===== src/rtl/fetch_sequencer_if.sv =====
// -----------------------------------------------------------------------------
// fetch_sequencer_if
// Bundles the fetch sequencer's execute, instruction-memory and decode
// signals into one interface.
//
// Handshake semantics:
//   - Request and decode channels are valid/ready. A transfer happens on a
//     rising clock edge where valid && ready.
//   - Once the sequencer raises dec_valid, it holds dec_valid, dec_instr and
//     dec_pc stable until the transfer completes. A redirect may still
//     withdraw them.
//   - The response channel is valid-only. Exactly one response word arrives
//     for each accepted request.
//
// Modports:
//   master - the fetch sequencer.
//   slave  - its environment: execute, instruction memory and decode.
// -----------------------------------------------------------------------------
interface fetch_sequencer_if #(
    parameter int unsigned ADDR_WIDTH  = 32,
    parameter int unsigned INSTR_WIDTH = 32
) ();
    logic                   redirect_valid;
    logic [ADDR_WIDTH-1:0]  redirect_target;
    logic                   imem_req_valid;
    logic                   imem_req_ready;
    logic [ADDR_WIDTH-1:0]  imem_req_addr;
    logic                   imem_rsp_valid;
    logic [INSTR_WIDTH-1:0] imem_rsp_data;
    logic                   dec_valid;
    logic                   dec_ready;
    logic [INSTR_WIDTH-1:0] dec_instr;
    logic [ADDR_WIDTH-1:0]  dec_pc;

    modport master (
        input  redirect_valid, redirect_target,
        output imem_req_valid, imem_req_addr,
        input  imem_req_ready,
        input  imem_rsp_valid, imem_rsp_data,
        output dec_valid, dec_instr, dec_pc,
        input  dec_ready
    );

    modport slave (
        output redirect_valid, redirect_target,
        input  imem_req_valid, imem_req_addr,
        output imem_req_ready,
        output imem_rsp_valid, imem_rsp_data,
        input  dec_valid, dec_instr, dec_pc,
        output dec_ready
    );
endinterface


===== src/rtl/fetch_sequencer.sv =====
// -----------------------------------------------------------------------------
// fetch_sequencer
// Owns the RV32I fetch PC. It keeps at most one request outstanding to
// instruction memory. Returned words are buffered in an output register plus
// a skid entry on their way to decode. Redirects from execute discard every
// buffered word and any fetch still in flight.
//
// Ports:
//   clk        rising-edge clock
//   rst        synchronous reset, active-low (0 = reset)
//   bus        fetch_sequencer_if.master, which carries:
//                - redirect_valid / redirect_target
//                - imem_req_*  (valid/ready)
//                - imem_rsp_*  (valid-only)
//                - dec_*       (valid/ready)
//   dbg_state  current FSM state (0 IDLE, 1 REQ, 2 WAIT, 3 DROP)
// -----------------------------------------------------------------------------
module fetch_sequencer #(
    parameter int unsigned           ADDR_WIDTH   = 32,
    parameter int unsigned           INSTR_WIDTH  = 32,
    parameter logic [ADDR_WIDTH-1:0] RESET_VECTOR = '0
) (
    input  logic              clk,
    input  logic              rst,
    fetch_sequencer_if.master bus,
    output logic [1:0]        dbg_state
);
    typedef enum logic [1:0] {
        S_IDLE = 2'd0,
        S_REQ  = 2'd1,
        S_WAIT = 2'd2,
        S_DROP = 2'd3
    } state_t;

    state_t                 state_q, state_d;
    logic [ADDR_WIDTH-1:0]  pc_q, pc_d;
    logic [ADDR_WIDTH-1:0]  req_pc_q, req_pc_d;
    logic                   out_valid_q, out_valid_d;
    logic [INSTR_WIDTH-1:0] out_instr_q, out_instr_d;
    logic [ADDR_WIDTH-1:0]  out_pc_q, out_pc_d;
    logic                   skid_valid_q, skid_valid_d;
    logic [INSTR_WIDTH-1:0] skid_instr_q, skid_instr_d;
    logic [ADDR_WIDTH-1:0]  skid_pc_q, skid_pc_d;

    logic                   redirect_act;
    logic                   req_valid;
    logic                   req_fire;
    logic                   dec_fire;
    logic                   rsp_accept;
    logic [ADDR_WIDTH-1:0]  target_aligned;

    // The low two bits of the target are dropped: fetch is word-aligned.
    assign target_aligned = bus.redirect_target & ~ADDR_WIDTH'(3);

    // Redirects are only meaningful once the sequencer has left IDLE.
    assign redirect_act = bus.redirect_valid && (state_q != S_IDLE);

    // A new fetch only needs a guaranteed landing slot for its word. While
    // the skid is empty one always exists: the word goes into either the
    // output register or the skid. So the skid can never be overwritten.
    assign req_valid  = (state_q == S_REQ) && !bus.redirect_valid && !skid_valid_q;
    assign req_fire   = req_valid && bus.imem_req_ready;
    assign dec_fire   = out_valid_q && bus.dec_ready;
    assign rsp_accept = (state_q == S_WAIT) && bus.imem_rsp_valid && !bus.redirect_valid;

    assign bus.imem_req_valid = req_valid;
    assign bus.imem_req_addr  = pc_q;
    assign bus.dec_valid      = out_valid_q;
    assign bus.dec_instr      = out_instr_q;
    assign bus.dec_pc         = out_pc_q;
    assign dbg_state          = state_q;

    always_comb begin
        state_d      = state_q;
        pc_d         = pc_q;
        req_pc_d     = req_pc_q;
        out_valid_d  = out_valid_q;
        out_instr_d  = out_instr_q;
        out_pc_d     = out_pc_q;
        skid_valid_d = skid_valid_q;
        skid_instr_d = skid_instr_q;
        skid_pc_d    = skid_pc_q;

        // Decode side: a consumed head is replaced by the skid word, if any.
        if (dec_fire) begin
            if (skid_valid_q) begin
                out_valid_d  = 1'b1;
                out_instr_d  = skid_instr_q;
                out_pc_d     = skid_pc_q;
                skid_valid_d = 1'b0;
            end else begin
                out_valid_d = 1'b0;
            end
        end

        // Memory side: the word lands in the output register if that is free
        // after this cycle's drain. Otherwise it waits in the skid.
        if (rsp_accept) begin
            if (!out_valid_d) begin
                out_valid_d = 1'b1;
                out_instr_d = bus.imem_rsp_data;
                out_pc_d    = req_pc_q;
            end else begin
                skid_valid_d = 1'b1;
                skid_instr_d = bus.imem_rsp_data;
                skid_pc_d    = req_pc_q;
            end
        end

        case (state_q)
            S_IDLE: state_d = S_REQ;
            S_REQ: begin
                if (req_fire) begin
                    req_pc_d = pc_q;
                    pc_d     = pc_q + ADDR_WIDTH'(4);
                    state_d  = S_WAIT;
                end
            end
            S_WAIT: begin
                // If a redirect arrives together with the response, the word
                // is discarded but nothing remains outstanding.
                if (bus.imem_rsp_valid) begin
                    state_d = S_REQ;
                end else if (bus.redirect_valid) begin
                    state_d = S_DROP;
                end
            end
            S_DROP: begin
                // The response being dropped retires the outstanding fetch,
                // even if a further redirect arrives in the same cycle.
                if (bus.imem_rsp_valid) begin
                    state_d = S_REQ;
                end
            end
            default: state_d = S_IDLE;
        endcase

        // A redirect overrides everything else. It reloads the PC and empties
        // the buffer. A decode transfer in the same cycle has already
        // completed.
        if (redirect_act) begin
            pc_d         = target_aligned;
            out_valid_d  = 1'b0;
            skid_valid_d = 1'b0;
        end
    end

    always_ff @(posedge clk) begin
        if (!rst) begin
            state_q      <= S_IDLE;
            pc_q         <= RESET_VECTOR;
            req_pc_q     <= '0;
            out_valid_q  <= 1'b0;
            out_instr_q  <= '0;
            out_pc_q     <= '0;
            skid_valid_q <= 1'b0;
            skid_instr_q <= '0;
            skid_pc_q    <= '0;
        end else begin
            state_q      <= state_d;
            pc_q         <= pc_d;
            req_pc_q     <= req_pc_d;
            out_valid_q  <= out_valid_d;
            out_instr_q  <= out_instr_d;
            out_pc_q     <= out_pc_d;
            skid_valid_q <= skid_valid_d;
            skid_instr_q <= skid_instr_d;
            skid_pc_q    <= skid_pc_d;
        end
    end
endmodule


===== src/flat_wrapper.sv =====
// flat-port wrapper written by rule: the top's interface ports become plain ports
module fetch_sequencer_flat 
#(
    parameter int unsigned           ADDR_WIDTH   = 32,
    parameter int unsigned           INSTR_WIDTH  = 32,
    parameter logic [ADDR_WIDTH-1:0] RESET_VECTOR = '0
)
  (clk, rst, dbg_state, bus_redirect_valid, bus_redirect_target, bus_imem_req_valid, bus_imem_req_addr, bus_imem_req_ready, bus_imem_rsp_valid, bus_imem_rsp_data, bus_dec_valid, bus_dec_instr, bus_dec_pc, bus_dec_ready);
  fetch_sequencer_if #(.ADDR_WIDTH(ADDR_WIDTH), .INSTR_WIDTH(INSTR_WIDTH)) bus_i ();
  input  logic clk;
  input  logic rst;
  output logic [1:0] dbg_state;
  input wire logic [$bits(bus_i.redirect_valid)-1:0] bus_redirect_valid;
  input wire logic [$bits(bus_i.redirect_target)-1:0] bus_redirect_target;
  output wire logic [$bits(bus_i.imem_req_valid)-1:0] bus_imem_req_valid;
  output wire logic [$bits(bus_i.imem_req_addr)-1:0] bus_imem_req_addr;
  input wire logic [$bits(bus_i.imem_req_ready)-1:0] bus_imem_req_ready;
  input wire logic [$bits(bus_i.imem_rsp_valid)-1:0] bus_imem_rsp_valid;
  input wire logic [$bits(bus_i.imem_rsp_data)-1:0] bus_imem_rsp_data;
  output wire logic [$bits(bus_i.dec_valid)-1:0] bus_dec_valid;
  output wire logic [$bits(bus_i.dec_instr)-1:0] bus_dec_instr;
  output wire logic [$bits(bus_i.dec_pc)-1:0] bus_dec_pc;
  input wire logic [$bits(bus_i.dec_ready)-1:0] bus_dec_ready;
  assign bus_i.redirect_valid = bus_redirect_valid;
  assign bus_i.redirect_target = bus_redirect_target;
  assign bus_imem_req_valid = bus_i.imem_req_valid;
  assign bus_imem_req_addr = bus_i.imem_req_addr;
  assign bus_i.imem_req_ready = bus_imem_req_ready;
  assign bus_i.imem_rsp_valid = bus_imem_rsp_valid;
  assign bus_i.imem_rsp_data = bus_imem_rsp_data;
  assign bus_dec_valid = bus_i.dec_valid;
  assign bus_dec_instr = bus_i.dec_instr;
  assign bus_dec_pc = bus_i.dec_pc;
  assign bus_i.dec_ready = bus_dec_ready;
  fetch_sequencer #(.ADDR_WIDTH(ADDR_WIDTH), .INSTR_WIDTH(INSTR_WIDTH), .RESET_VECTOR(RESET_VECTOR)) u_core (.clk(clk), .rst(rst), .bus(bus_i), .dbg_state(dbg_state));
endmodule

===== config.mk =====
export PLATFORM = asap7
export DESIGN_NAME = fetch_sequencer_flat
export DESIGN_NICKNAME = d
export VERILOG_FILES = /design/src/rtl/fetch_sequencer_if.sv /design/src/rtl/fetch_sequencer.sv /design/src/flat_wrapper.sv
export SDC_FILE = /design/constraint.sdc
export NUM_CORES = 1
export LEC_CHECK = 0
export ABC_AREA = 1
export ABC_CLOCK_PERIOD_IN_PS = 310
export BUFFER_PORTS_ARGS = -buffer_cell BUFx2_ASAP7_75t_R
export CAP_MARGIN = 25
export CORE_MARGIN = 2.5
export CORE_UTILIZATION = 55
export CORNER = TC
export CTS_BUF_LIST = BUFx2_ASAP7_75t_R BUFx4_ASAP7_75t_R BUFx8_ASAP7_75t_R
export CTS_CLUSTER_SIZE = 30
export DETAILED_ROUTE_END_ITERATION = 7
export PLACE_DENSITY = 0.76
export SLEW_MARGIN = 20
export SYNTH_ARGS = -nofsm -noshare
export SYNTH_HDL_FRONTEND = slang
export SYNTH_SLANG_ARGS = --single-unit

===== constraint.sdc =====
# times in ps, capacitances in fF
create_clock -name clk -period 310 [get_ports clk]
set_input_delay 93 -clock clk [delete_from_list [all_inputs] [get_ports clk]]
set_output_delay 93 -clock clk [all_outputs]
set_load 1 [all_outputs]

# After elaboration in Yosys (flattened, before gate mapping)
# Index checks and enable logic that the tools add are counted.
# word_totals
regBits	196
input_bits	70
elab_cells	58
# classes
n_addsub	1
n_eq_ne	6
muxes	22
bitwise	1
reduce_logical	18
# op_table
operator	count
two-way mux 32 bit	11
adder 32 x 3 -> 32 bit (second input constant)	1
two-way mux 2 bit	4
one-hot mux 2 bit (4 select lines)	1
logical AND 1 bit	7
two-way mux 1 bit	6
AND reduction 2 bit	3
nonzero test 2 bit	3
== test 2 bit (second input constant)	2
!= test 3 bit (second input constant)	1
AND reduction 3 bit	1
== test 2 x 1 -> 1 bit (second input constant)	1
zero test 1 bit	2
zero test 2 bit	1
!= test 2 x 1 -> 1 bit (second input constant)	1
!= test 2 bit (second input constant)	1
OR reduction 2 bit	1
inverter 1 bit	1

# Depth between registers and ports, before layout
# Gate-level depths: netlist of the first run.
# depth
depth_word	7
depth_mapped	9

# Least setup slack after synthesis of the first run
# No wires, ideal clock.
# synth_path
path_type	in2reg
startpoint	in bus_redirect_valid
endpoint	reg u_core.pc_q[6] (netlist: u_core.bus.imem_req_addr[6])
t_arrival_ps	260.1
required_ps	288.5
setup_slack_ps	28.4
cell_stages	7
path_buffers	2
cell_sequence	INVx1 -> AO21x1 -> INVx1 -> BUFx2 -> BUFx3 -> AOI22x1 -> AOI21x1
# synth_between
elab_chain_len	6
elab_cells_between_ends	9
cone_classes	1 x mux; 8 x reduce/logical
# synth_rtl
element	line	rtl
start, declared	flat_wrapper.sv:13	input wire logic [$bits(bus_i.redirect_valid)-1:0] bus_redirect_valid;
zero test 1 bit	fetch_sequencer.sv:61	assign req_valid = (state_q == S_REQ) && !bus.redirect_valid && !skid_valid_q;
logical AND 1 bit (2 in a row)	fetch_sequencer.sv:61	
logical AND 1 bit	fetch_sequencer.sv:62	assign req_fire = req_valid && bus.imem_req_ready;
nonzero test 2 bit (no line)	-	
AND reduction 2 bit (no line)	-	
end signal, assigned	fetch_sequencer.sv:161	pc_q <= pc_d;
end, declared	fetch_sequencer.sv:36	logic [ADDR_WIDTH-1:0] pc_q, pc_d;
# Several ways; a longest one is shown, not always the timed one.
# A chain may end at the register's enable or synchronous reset.

# Worst setup path in the final report of the first run
# layout_path
startpoint	reg u_core.state_q[1] (netlist: u_core.dbg_state[1])
endpoint	out bus_imem_req_valid
# layout_between
elab_chain_len	3
# layout_rtl
element	line	rtl
start, declared	fetch_sequencer.sv:35	state_t state_q, state_d;
start signal, assigned	fetch_sequencer.sv:160	state_q <= state_d;
== test 2 x 1 -> 1 bit	fetch_sequencer.sv:61	
logical AND 1 bit (2 in a row)	fetch_sequencer.sv:61	
end, declared	flat_wrapper.sv:15	output wire logic [$bits(bus_i.imem_req_valid)-1:0] bus_imem_req_valid;
# No other way between the ends.

==> results of run 1 <==
metrics by stage:
step | setup slack [ps] | hold slack [ps] | cell area, um^2 | TNS [ps] | util, %
after global routing | -7.781 | 27.77 | 160.6 | -7.781 | 64.39
after global placement | 4.757 | 52.44 | 154.7 | 0 | 62.00
after detailed placement | 4.522 | 53.03 | 154.7 | 0 | 62.00
after floorplan | 28.36 | 51.38 | 141.1 | 0 | -
after CTS | 0.5671 | 29.90 | 159.9 | 0 | 64.10
final | 2.595 | 33.90 | 160.6 | 0 | 64.39
state kept, by name (all words and copies together), names as in the netlist:
register / count
u_core.bus.dec_valid: 1
u_core.bus.imem_req_addr: 30
u_core.skid_instr_q: 32
u_core.skid_pc_q: 30
u_core.bus.dec_pc: 32
u_core.dbg_state: 2
u_core.bus.dec_instr: 32
u_core.req_pc_q: 30
u_core.skid_valid_q: 1
area by class of cell:
class                   instances  area (um^2)  share of cell area (%)
tie cells                       2      0.08748                 0.05446
repair buffers                208        17.34                   10.79
multi-input cells             645        70.61                   43.96
inverters                     205        9.200                   5.728
well taps                     116        3.383                   2.106
clock inverters                12        1.487                  0.9258
flip-flops and latches        190        55.45                   34.52
clock buffers                  18        3.076                   1.915
what timing repair did:
action / CTS / global route
setup endpoints to repair: 2 / 12
setup buffers: 5 / 7
pin swaps: 2 / 0
resized for setup: 6 / 8
cell usage after synthesis (all sizes together) (3+ instances only):
| cell type | count | area [um^2] |
|---|---|---|
| OA21 | 33 | 3.368 |
| AO21 | 34 | 2.974 |
| AOI22 | 75 | 10.94 |
| BUF | 71 | 6.051 |
| AND2 | 9 | 0.7873 |
| XOR2 | 3 | 0.4811 |
| OA211 | 5 | 0.5832 |
| OR3 | 5 | 0.4374 |
| DFFHQN | 190 | 55.40 |
| AOI21 | 170 | 19.83 |
| INV | 205 | 9.040 |
| NAND2 | 129 | 11.40 |
| NAND3 | 10 | 1.604 |
| OAI21 | 59 | 6.882 |
| NOR2 | 91 | 8.019 |
| AOI211 | 12 | 2.100 |
| AND3 | 3 | 0.2624 |
metal layers:
layer | up-vias | wire length, um | GRT usage (%) | share of wire, %
M1 | 3886 | - | - | -
M2 | 5119 | 1141 | 18.05 | 39
M3 | 421 | 1369 | 15.75 | 46
M4 | 101 | 332 | 3.709 | 11
M5 | 0 | 114 | 2.232 | 3.9
M6 | 0 | 0 | 0 | 0
M7 | - | 0 | 0 | 0
worst min-delay path by stage:
stage	from	to	slack [ps]
CTS	bus_imem_rsp_data[28]	u_core.bus.dec_instr[28]$_SDFF_PN0_	30
floorplan	u_core.skid_pc_q[2]$_SDFFE_PN0P_	u_core.skid_pc_q[2]$_SDFFE_PN0P_	51
detailed placement	u_core.skid_pc_q[21]$_SDFFE_PN0P_	u_core.skid_pc_q[21]$_SDFFE_PN0P_	53
finish	bus_imem_rsp_data[28]	u_core.bus.dec_instr[28]$_SDFF_PN0_	34
global route	bus_imem_rsp_data[28]	u_core.bus.dec_instr[28]$_SDFF_PN0_	28
global placement	u_core.skid_pc_q[28]$_SDFFE_PN0P_	u_core.skid_pc_q[28]$_SDFFE_PN0P_	52
critical path, cell delays in order (launching register included):
cell,delay [ps]
DFFHQNx1,62
INVx3,16
NOR2x2,14
AND2x4,24
BUFx6f,17
kinds of logic after synthesis:
logic type | after synthesis | synth area share (%)
AOI/OAI and AO/OA | 389 | 33.19
xor gates and xnor gates | 3 | 0.3412
buffers and inverters | 276 | 10.70
DFF | 190 | 39.28
other | 1 | 0.03101
and+or+nand+nor | 253 | 16.46
power breakdown:
part           internal [mW]  switching (mW)  total, mW
Clock                  0.210           0.268      0.477
Combinational         0.0810           0.120      0.201
Sequential             0.752          0.0197      0.772
Total                   1.04           0.408       1.45
==> results.cfg, run 1 <==
[status]
status = complete, no violations

[place]
port_buffers = 165
hpwl_um = 2292
placed_cells = 1354
gp_congestion = 0.5263

[grt]
grt_pass1_wl_um = 4628
track_usage_pct = 8.132
grt_pass1_vias = 8717
grt-ovfl-total = 0
grt_max_degree = 57

[clock_tree]
cts_tree = built
postCtsHoldBufs = 0
clockBufferDepth = 2
clock-sinks = 190
clk_pin_slew_ps = 21
htreeDepth = 4
clk_latency_ps = 80
numCtsBuffers = 17
ctsRootBufferMaster = BUFx4

[logic_synthesis]
yosys_warnings = 1
netlist_instances = 1112
synth_cell_types = 31
ys.flop_type = DFFHQNx1
synthArstFlopShare_pct = 0
syn_avg_cell_area_um2 = 0.1268
ys_ff_latch = 190
syn_area_um2 = 141.0
synth.yosys.seq_area_share_pct = 39.28

[timing]
clock.fmax_mhz = 3253
worst_pin_slew_ps = 172.9
setup_violations = 0
slew_headroom_pct = 45.96
min_period_ps = 307.4
maxSlewViolCount = 0
period_share_pct = 99.16
worst_clock_skew_ps = 6.182
rsz0062_at_grt = true
hold_viol_final = 0

[power]
p_leak_nw = 146.7
power.total_mw = 1.450
power-per-cell-area_mw_per_mm2 = 9027
vdd_drop_max_mv = 4.301

[critical_path]
critical_path_class = reg -> out
cp.required_ps = 217
crit_start = u_core.dbg_state[1]$_SDFFE_PN0P_
worstRegToRegCells = 7
timing.reg2reg.setup_slack_ps = 19
crit_fanout = 3
arrival_ps = 214
critPathCaptureType = output pin
timing.rr.start = u_core.dbg_state[0]$_SDFFE_PN0P_
cp-start-kind = flip-flop
timing.rr.end = u_core.bus.dec_pc[16]$_SDFF_PN0_
endpoint = bus_imem_req_valid

[drt]
drt_pre_antenna_iters = 4
routed_wl_um = 2957
final_antenna_net_count = 0
wl_per_cell_um = 2.118
drt_iter0_markers = 178
avgViaCountPerCell = 6.824
drc = 0
dr_total_vias = 9527

[final_layout]
drive_above_1_share_pct = 24.06
mostFrequentLayoutCells = INVx1, DFFHQNx1, AOI21x1
n_fill_cell = 1372
fin_nets = 1339
num_antenna_cells = 0
areaGrowthSynthToFinish_pct = 13.89
mostFrequentLayoutCell = INVx1
fin_cells = 1396

[floorplanning]
dieArea_um2 = 441.5
initial_core_util_pct = 56.53
die_h_um = 21.01
placementRows = 58
die_width_um = 21.01
core_um2 = 249.5
pin_count = 170

[min_path]
whs_path_depth = 3
hold_path_class = in -> reg

[run]
maxCapViolations = 0
Note: power is estimated with default switching activity, not from simulation.
==> run 2: changes to the inputs <==
--- a/config.mk
+++ b/config.mk
@@ -9,7 +9,7 @@
 export ABC_CLOCK_PERIOD_IN_PS = 310
 export BUFFER_PORTS_ARGS = -buffer_cell BUFx2_ASAP7_75t_R
 export CAP_MARGIN = 25
-export CORE_MARGIN = 2.5
+export CORE_MARGIN = 1
 export CORE_UTILIZATION = 55
 export CORNER = TC
 export CTS_BUF_LIST = BUFx2_ASAP7_75t_R BUFx4_ASAP7_75t_R BUFx8_ASAP7_75t_R
==> run 2 against run 1 <==
  * Sequential power barely moved
  * Fmax is 0.12% lower
  * Die area down 27%
  * Utilization is 1.4 points lower
  * Clock power hardly changed
  * Design area fell by 0.19%
  * Non-clock buffer count shrank 1
  * Sequential share of layout area rose by 0.057 points
  * Wire length down 10%
  * Combinational power is essentially flat
  * Highest routed layer unchanged
==> results.cfg, run 2 (synthesis results as in run 1) <==
[status]
status = complete, no violations

[critical_path]
crit_slowest_cell = DFFHQNx1
critPathCaptureType = output pin
cp.required_ps = 217
crit_fanout = 3
cpLargestDelayFamily = flip-flops
crit_buf_inv = 2
arrival_ps = 215
crit_start = u_core.dbg_state[1]$_SDFFE_PN0P_
timing.rr.start = u_core.bus.imem_req_addr[2]$_SDFFE_PN0P_
worst_path_largest_cell_delay_ps = 63
cp-start-kind = flip-flop
critical_path_class = reg -> out
worstPathCellList = INVx3, NOR2x2, AND2x4, BUFx6f

[floorplanning]
core_um2 = 254.6
dieArea_um2 = 324.5
initial_core_util_pct = 55.39
die_width_um = 18.01
die_h_um = 18.01
pin_count = 170
placementRows = 59

[drt]
drt_iter0_markers = 147
wl_per_cell_um = 1.902
dr_wl_m4_um = 233
dr_total_vias = 9599
avgViaCountPerCell = 6.866
wl_m2_um = 1072
routed_wl_um = 2659
drc = 0
wl_m3_um = 1287
drt_pre_antenna_iters = 3
final_antenna_net_count = 0

[power]
p_comb_share_pct = 13.7
switching_power_uw = 404.4
power-per-cell-area_mw_per_mm2 = 9012
seqPwrFrac_pct = 53.4
p_leak_nw = 145.7
vdd_drop_max_mv = 4.047
intPower_mw = 1.040
clkPwrFrac_pct = 32.9
switching_share_pct = 27.99

[place]
placed_area_um2 = 154.7
placed_cells = 1358
hpwl_um = 1988
gp_congestion = 0.5325
port_buffers = 165

[final_layout]
n_fill_cell = 1347
multi_input_area_um2 = 70.61
fin_cells = 1398
areaGrowthSynthToFinish_pct = 13.68
regArea_um2 = 55.43
fin_nets = 1338
finalCoreUtilization_pct = 62.96
drive_above_1_share_pct = 23.83
mostFrequentLayoutCells = INVx1, DFFHQNx1, AOI21x1
stdcell_area_um2 = 160.3
mostFrequentLayoutCell = INVx1
num_antenna_cells = 0

[clock_tree]
cts_tree = built
ctsRootBufferMaster = BUFx4
htreeDepth = 4
clockBufferDepth = 2
numCtsBuffers = 17
clock-sinks = 190
clk_pin_slew_ps = 22
clk_latency_ps = 80

[grt]
grt_pass1_wl_um = 4271
track_usage_pct = 10.04
grt_max_degree = 57
grt_pass1_vias = 8780
grt-ovfl-total = 0

[timing]
min_period_ps = 307.8
hold_viol_final = 0
worst_clock_skew_ps = 5.945
slew_headroom_pct = 60.09
clock.fmax_mhz = 3249
worst_pin_slew_ps = 127.7
hold_slack_ps = 34.58
maxSlewViolCount = 0
rsz0062_at_grt = true
period_share_pct = 99.28
setup_violations = 0

[run]
maxCapViolations = 0

[min_path]
hold_path_class = in -> reg
hp-start = bus_imem_rsp_data[7]
[run 2: cell types whose count changed in the layout (fill, tap and decap cells not counted), sizes merged]
cell / before / now
BUF: 226 / 225
INV: 215 / 216
[run 2: path summary, 6_finish.rpt]
check,slack (ps),depth (start not counted),endpoint
max,2,4,bus_imem_req_valid
max reg2reg,29,7,u_core.bus.imem_req_addr[31]$_SDFFE_PN0P_
min,35,3,u_core.bus.dec_instr[7]$_SDFF_PN0_
min reg2reg,52,1,u_core.skid_pc_q[29]$_SDFFE_PN0P_
[run 2: metal layers]
metal	track usage [%]	share of wire, %	vias to the layer above
M1	-	-	3885
M2	24.01	40	5159
M3	20.21	48	468
M4	2.466	8.8	87
M5	2.313	2.5	0
M6	0	0	0
M7	0	0	-
[run 2: power by group through the flow]
stage | Combinational [mW] | Clock [mW] | Sequential, mW
after floorplan | 0.141 | 0 | 0.798
after global placement | 0.190 | 0 | 0.801
after detailed placement | 0.191 | 0 | 0.801
after CTS | 0.195 | 0.482 | 0.773
after global routing | 0.208 | 0.502 | 0.772
final | 0.198 | 0.475 | 0.772
[run 2: area by class of cell]
cell class | instances | area share [%]
tie | 2 | 0.05457
inverter | 205 | 5.720
clock buffer | 18 | 1.919
timing repair buffer | 207 | 10.60
clock inverter | 13 | 0.9367
multi-input combinational | 645 | 44.04
tap | 118 | 2.146
sequential | 190 | 34.58
[run 2: through the flow]
step           setup slack [ps]  total power [mW]  TNS, ps
2_1_floorplan             28.36            0.9386        0
3_3_place_gp              5.619            0.9910        0
3_5_place_dp              5.968            0.9920        0
4_1_cts                  0.2907             1.449        0
5_1_grt                  -9.844             1.482   -9.844
6_report                  2.233             1.445        0
[run 2: timing repair]
action,in CTS,in global routing
setup endpoints to repair,3,7
pin swaps,1,0
gates resized for setup,6,4
hold buffers,0,0
setup buffers,3,6
[run 2: tightest hold or removal path, delay by kind of cell]
family	cells	cell delay [ps]
buffers and inverters	1	17
AO/OA/AOI/OAI	2	19
==> run 3: changes to the inputs <==
--- a/config.mk
+++ b/config.mk
@@ -16,6 +16,7 @@
 export CTS_CLUSTER_SIZE = 30
 export DETAILED_ROUTE_END_ITERATION = 7
 export PLACE_DENSITY = 0.76
+export SETUP_SLACK_MARGIN = 50.0
 export SLEW_MARGIN = 20
 export SYNTH_ARGS = -nofsm -noshare
 export SYNTH_HDL_FRONTEND = slang
==> run 3 against run 2 <==
  * First-iteration DRC count is 31% lower
  * Register-to-register slack worse by 17 ps
  * Critical path depth stayed put
  * Via count is 12% higher
  * Fmax is 0.65% lower
  * Sequential cell count stayed put
  * Sequential share of layout area is 5.3 points lower
  * Utilization is 12 points higher
  * Largest cell class unchanged
  * Largest power group unchanged
==> results.cfg, run 3 (synthesis results as in run 1) <==
[timing]
period_share_pct = 99.93
hold_slack_ps = 32.36
worst_clock_skew_ps = 5.965
setup_violations = 0
hold_viol_final = 0
slew_headroom_pct = 54.79
min_period_ps = 309.8
maxSlewViolCount = 0
worst_pin_slew_ps = 144.7
clock.fmax_mhz = 3228
rsz0062_at_grt = true

[power]
vdd_drop_max_mv = 4.243
p_leak_nw = 213.9
switching_share_pct = 29.25
switching_power_uw = 454.9
seqPwrFrac_pct = 49.1
clkPwrFrac_pct = 33.1
intPower_mw = 1.100
p_comb_share_pct = 17.8
power-per-cell-area_mw_per_mm2 = 8202

[drt]
dr_wl_m4_um = 291
avgViaCountPerCell = 6.712
drt_iter0_markers = 101
drc = 0
wl_m3_um = 1586
drt_pre_antenna_iters = 3
wl_m2_um = 1124
wl_per_cell_um = 1.930
dr_total_vias = 10710
final_antenna_net_count = 0
routed_wl_um = 3079

[critical_path]
worstRegToRegCells = 10
cp-start-kind = flip-flop
crit_buf_inv = 2
cp.required_ps = 217
critPathCaptureType = output pin
crit_start = u_core.dbg_state[1]$_SDFFE_PN0P_
crit_fanout = 2
critical_path_class = reg -> out
crit_slowest_cell = DFFHQNx1
crit_cells = 4
timing.reg2reg.setup_slack_ps = 12
timing.rr.end = u_core.bus.dec_instr[25]$_SDFF_PN0_
timing.rr.start = u_core.dbg_state[1]$_SDFFE_PN0P_
arrival_ps = 217
cpLargestDelayFamily = flip-flops
worstPathCellList = INVx3, NOR2x2, AND2x4, BUFx6f
worst_path_largest_cell_delay_ps = 64

[floorplanning]
die_h_um = 18.01
initial_core_util_pct = 55.39
dieArea_um2 = 324.5
die_width_um = 18.01
core_um2 = 254.6
pin_count = 170
placementRows = 59

[grt]
grt-ovfl-total = 0
grt_pass1_wl_um = 4572
track_usage_pct = 10.74
grt_max_degree = 57
grt_pass1_vias = 9617

[min_path]
hold_end = u_core.bus.imem_req_addr[11]$_SDFFE_PN0P_
whs_path_depth = 3
hp-start = bus_redirect_target[11]
hold_path_class = in -> reg

[clock_tree]
htreeDepth = 4
clockBufferDepth = 2
clk_pin_slew_ps = 22
clock-sinks = 190
cts_tree = built
ctsRootBufferMaster = BUFx4
postCtsHoldBufs = 0
numCtsBuffers = 17
clk_latency_ps = 81

[final_layout]
mostFrequentLayoutCells = BUFx3, DFFHQNx1, AOI21x1
fin_cells = 1595
areaGrowthSynthToFinish_pct = 34.47
drive_above_1_share_pct = 42.11
num_antenna_cells = 0
fin_nets = 1534
stdcell_area_um2 = 189.6
mostFrequentLayoutCell = BUFx3

[run]
maxCapViolations = 0

[place]
hpwl_um = 2040
placed_cells = 1366
port_buffers = 165
placed_area_um2 = 156.0
gp_congestion = 0.5277

[status]
status = complete, no violations
run 3: changes by cell type in the layout (fill, tap and decap cells not counted), moves of 4 or more:
cell	before	now
NOR2x2	2	9
INVx5	1	7
INVx1	196	156
NAND2x1	127	58
INVx2	8	44
INVx3	7	2
INVx8	0	4
BUFx3	23	281
NOR2x1	89	82
BUFx2	164	68
NAND2x2	2	72
BUFx6f	18	26
BUFx12f	0	22
run 3: worst min-delay path: stages:
cell and delay, ps:
BUFx2 16, AOI22x1 11, AOI21x1 9
run 3: timing repair:
action                                  CTS  global route
setup buffers                           118            63
gates resized for setup                 179           131
gates cloned                              1            15
pin swaps                                24            35
endpoints found under the setup margin  156           238
run 3: routing by layer:
metal  up-vias  track usage [%]
M7           -                0
M6           0                0
M5           2            2.388
M4         104            3.058
M3         555            22.44
M2        5766            24.34
M1        4279                -
run 3: cell type report:
cell class	instances	area, um^2
Clock inverter	14	2.172
Timing Repair Buffer	401	40.04
Fill cell	1173	64.98
Tie cell	2	0.08748
Tap cell	118	3.441
Sequential cell	190	55.46
Inverter	205	9.944
Clock buffer	18	3.076
Timing Repair inverter	1	0.08748
Multi-Input combinational cell	646	75.33
run 3: worst max path at each step:
stage                                          end  slack, ps
3_3_place_gp    u_core.bus.dec_instr[8]$_SDFF_PN0_          6
3_5_place_dp    u_core.bus.dec_instr[7]$_SDFF_PN0_          6
2_1_floorplan  u_core.bus.dec_instr[11]$_SDFF_PN0_         39
5_1_grt                         bus_imem_req_valid        -11
6_report                        bus_imem_req_valid        0.2
4_1_cts                         bus_imem_req_valid        0.5
run 3: stage by stage:
| stage | utilization (%) | setup slack, ps | setup TNS [ps] | power (mW) |
|---|---|---|---|---|
| floorplan | - | 38.59 | 0 | 0.9406 |
| global placement | 61.28 | 5.934 | 0 | 0.9944 |
| detailed placement | 61.28 | 6.164 | 0 | 0.9959 |
| CTS | 69.23 | 0.5026 | 0 | 1.525 |
| global route | 74.48 | -10.89 | -17.18 | 1.591 |
| finish | 74.48 | 0.2066 | 0 | 1.555 |
run 3: power groups by stage:
stage               clock network, mW  logic (mW)  registers, mW
global route                    0.539       0.287          0.765
floorplan                           0       0.143          0.798
detailed placement                  0       0.195          0.801
global placement                    0       0.193          0.801
CTS                             0.517       0.244          0.765
finish                          0.515       0.277          0.764
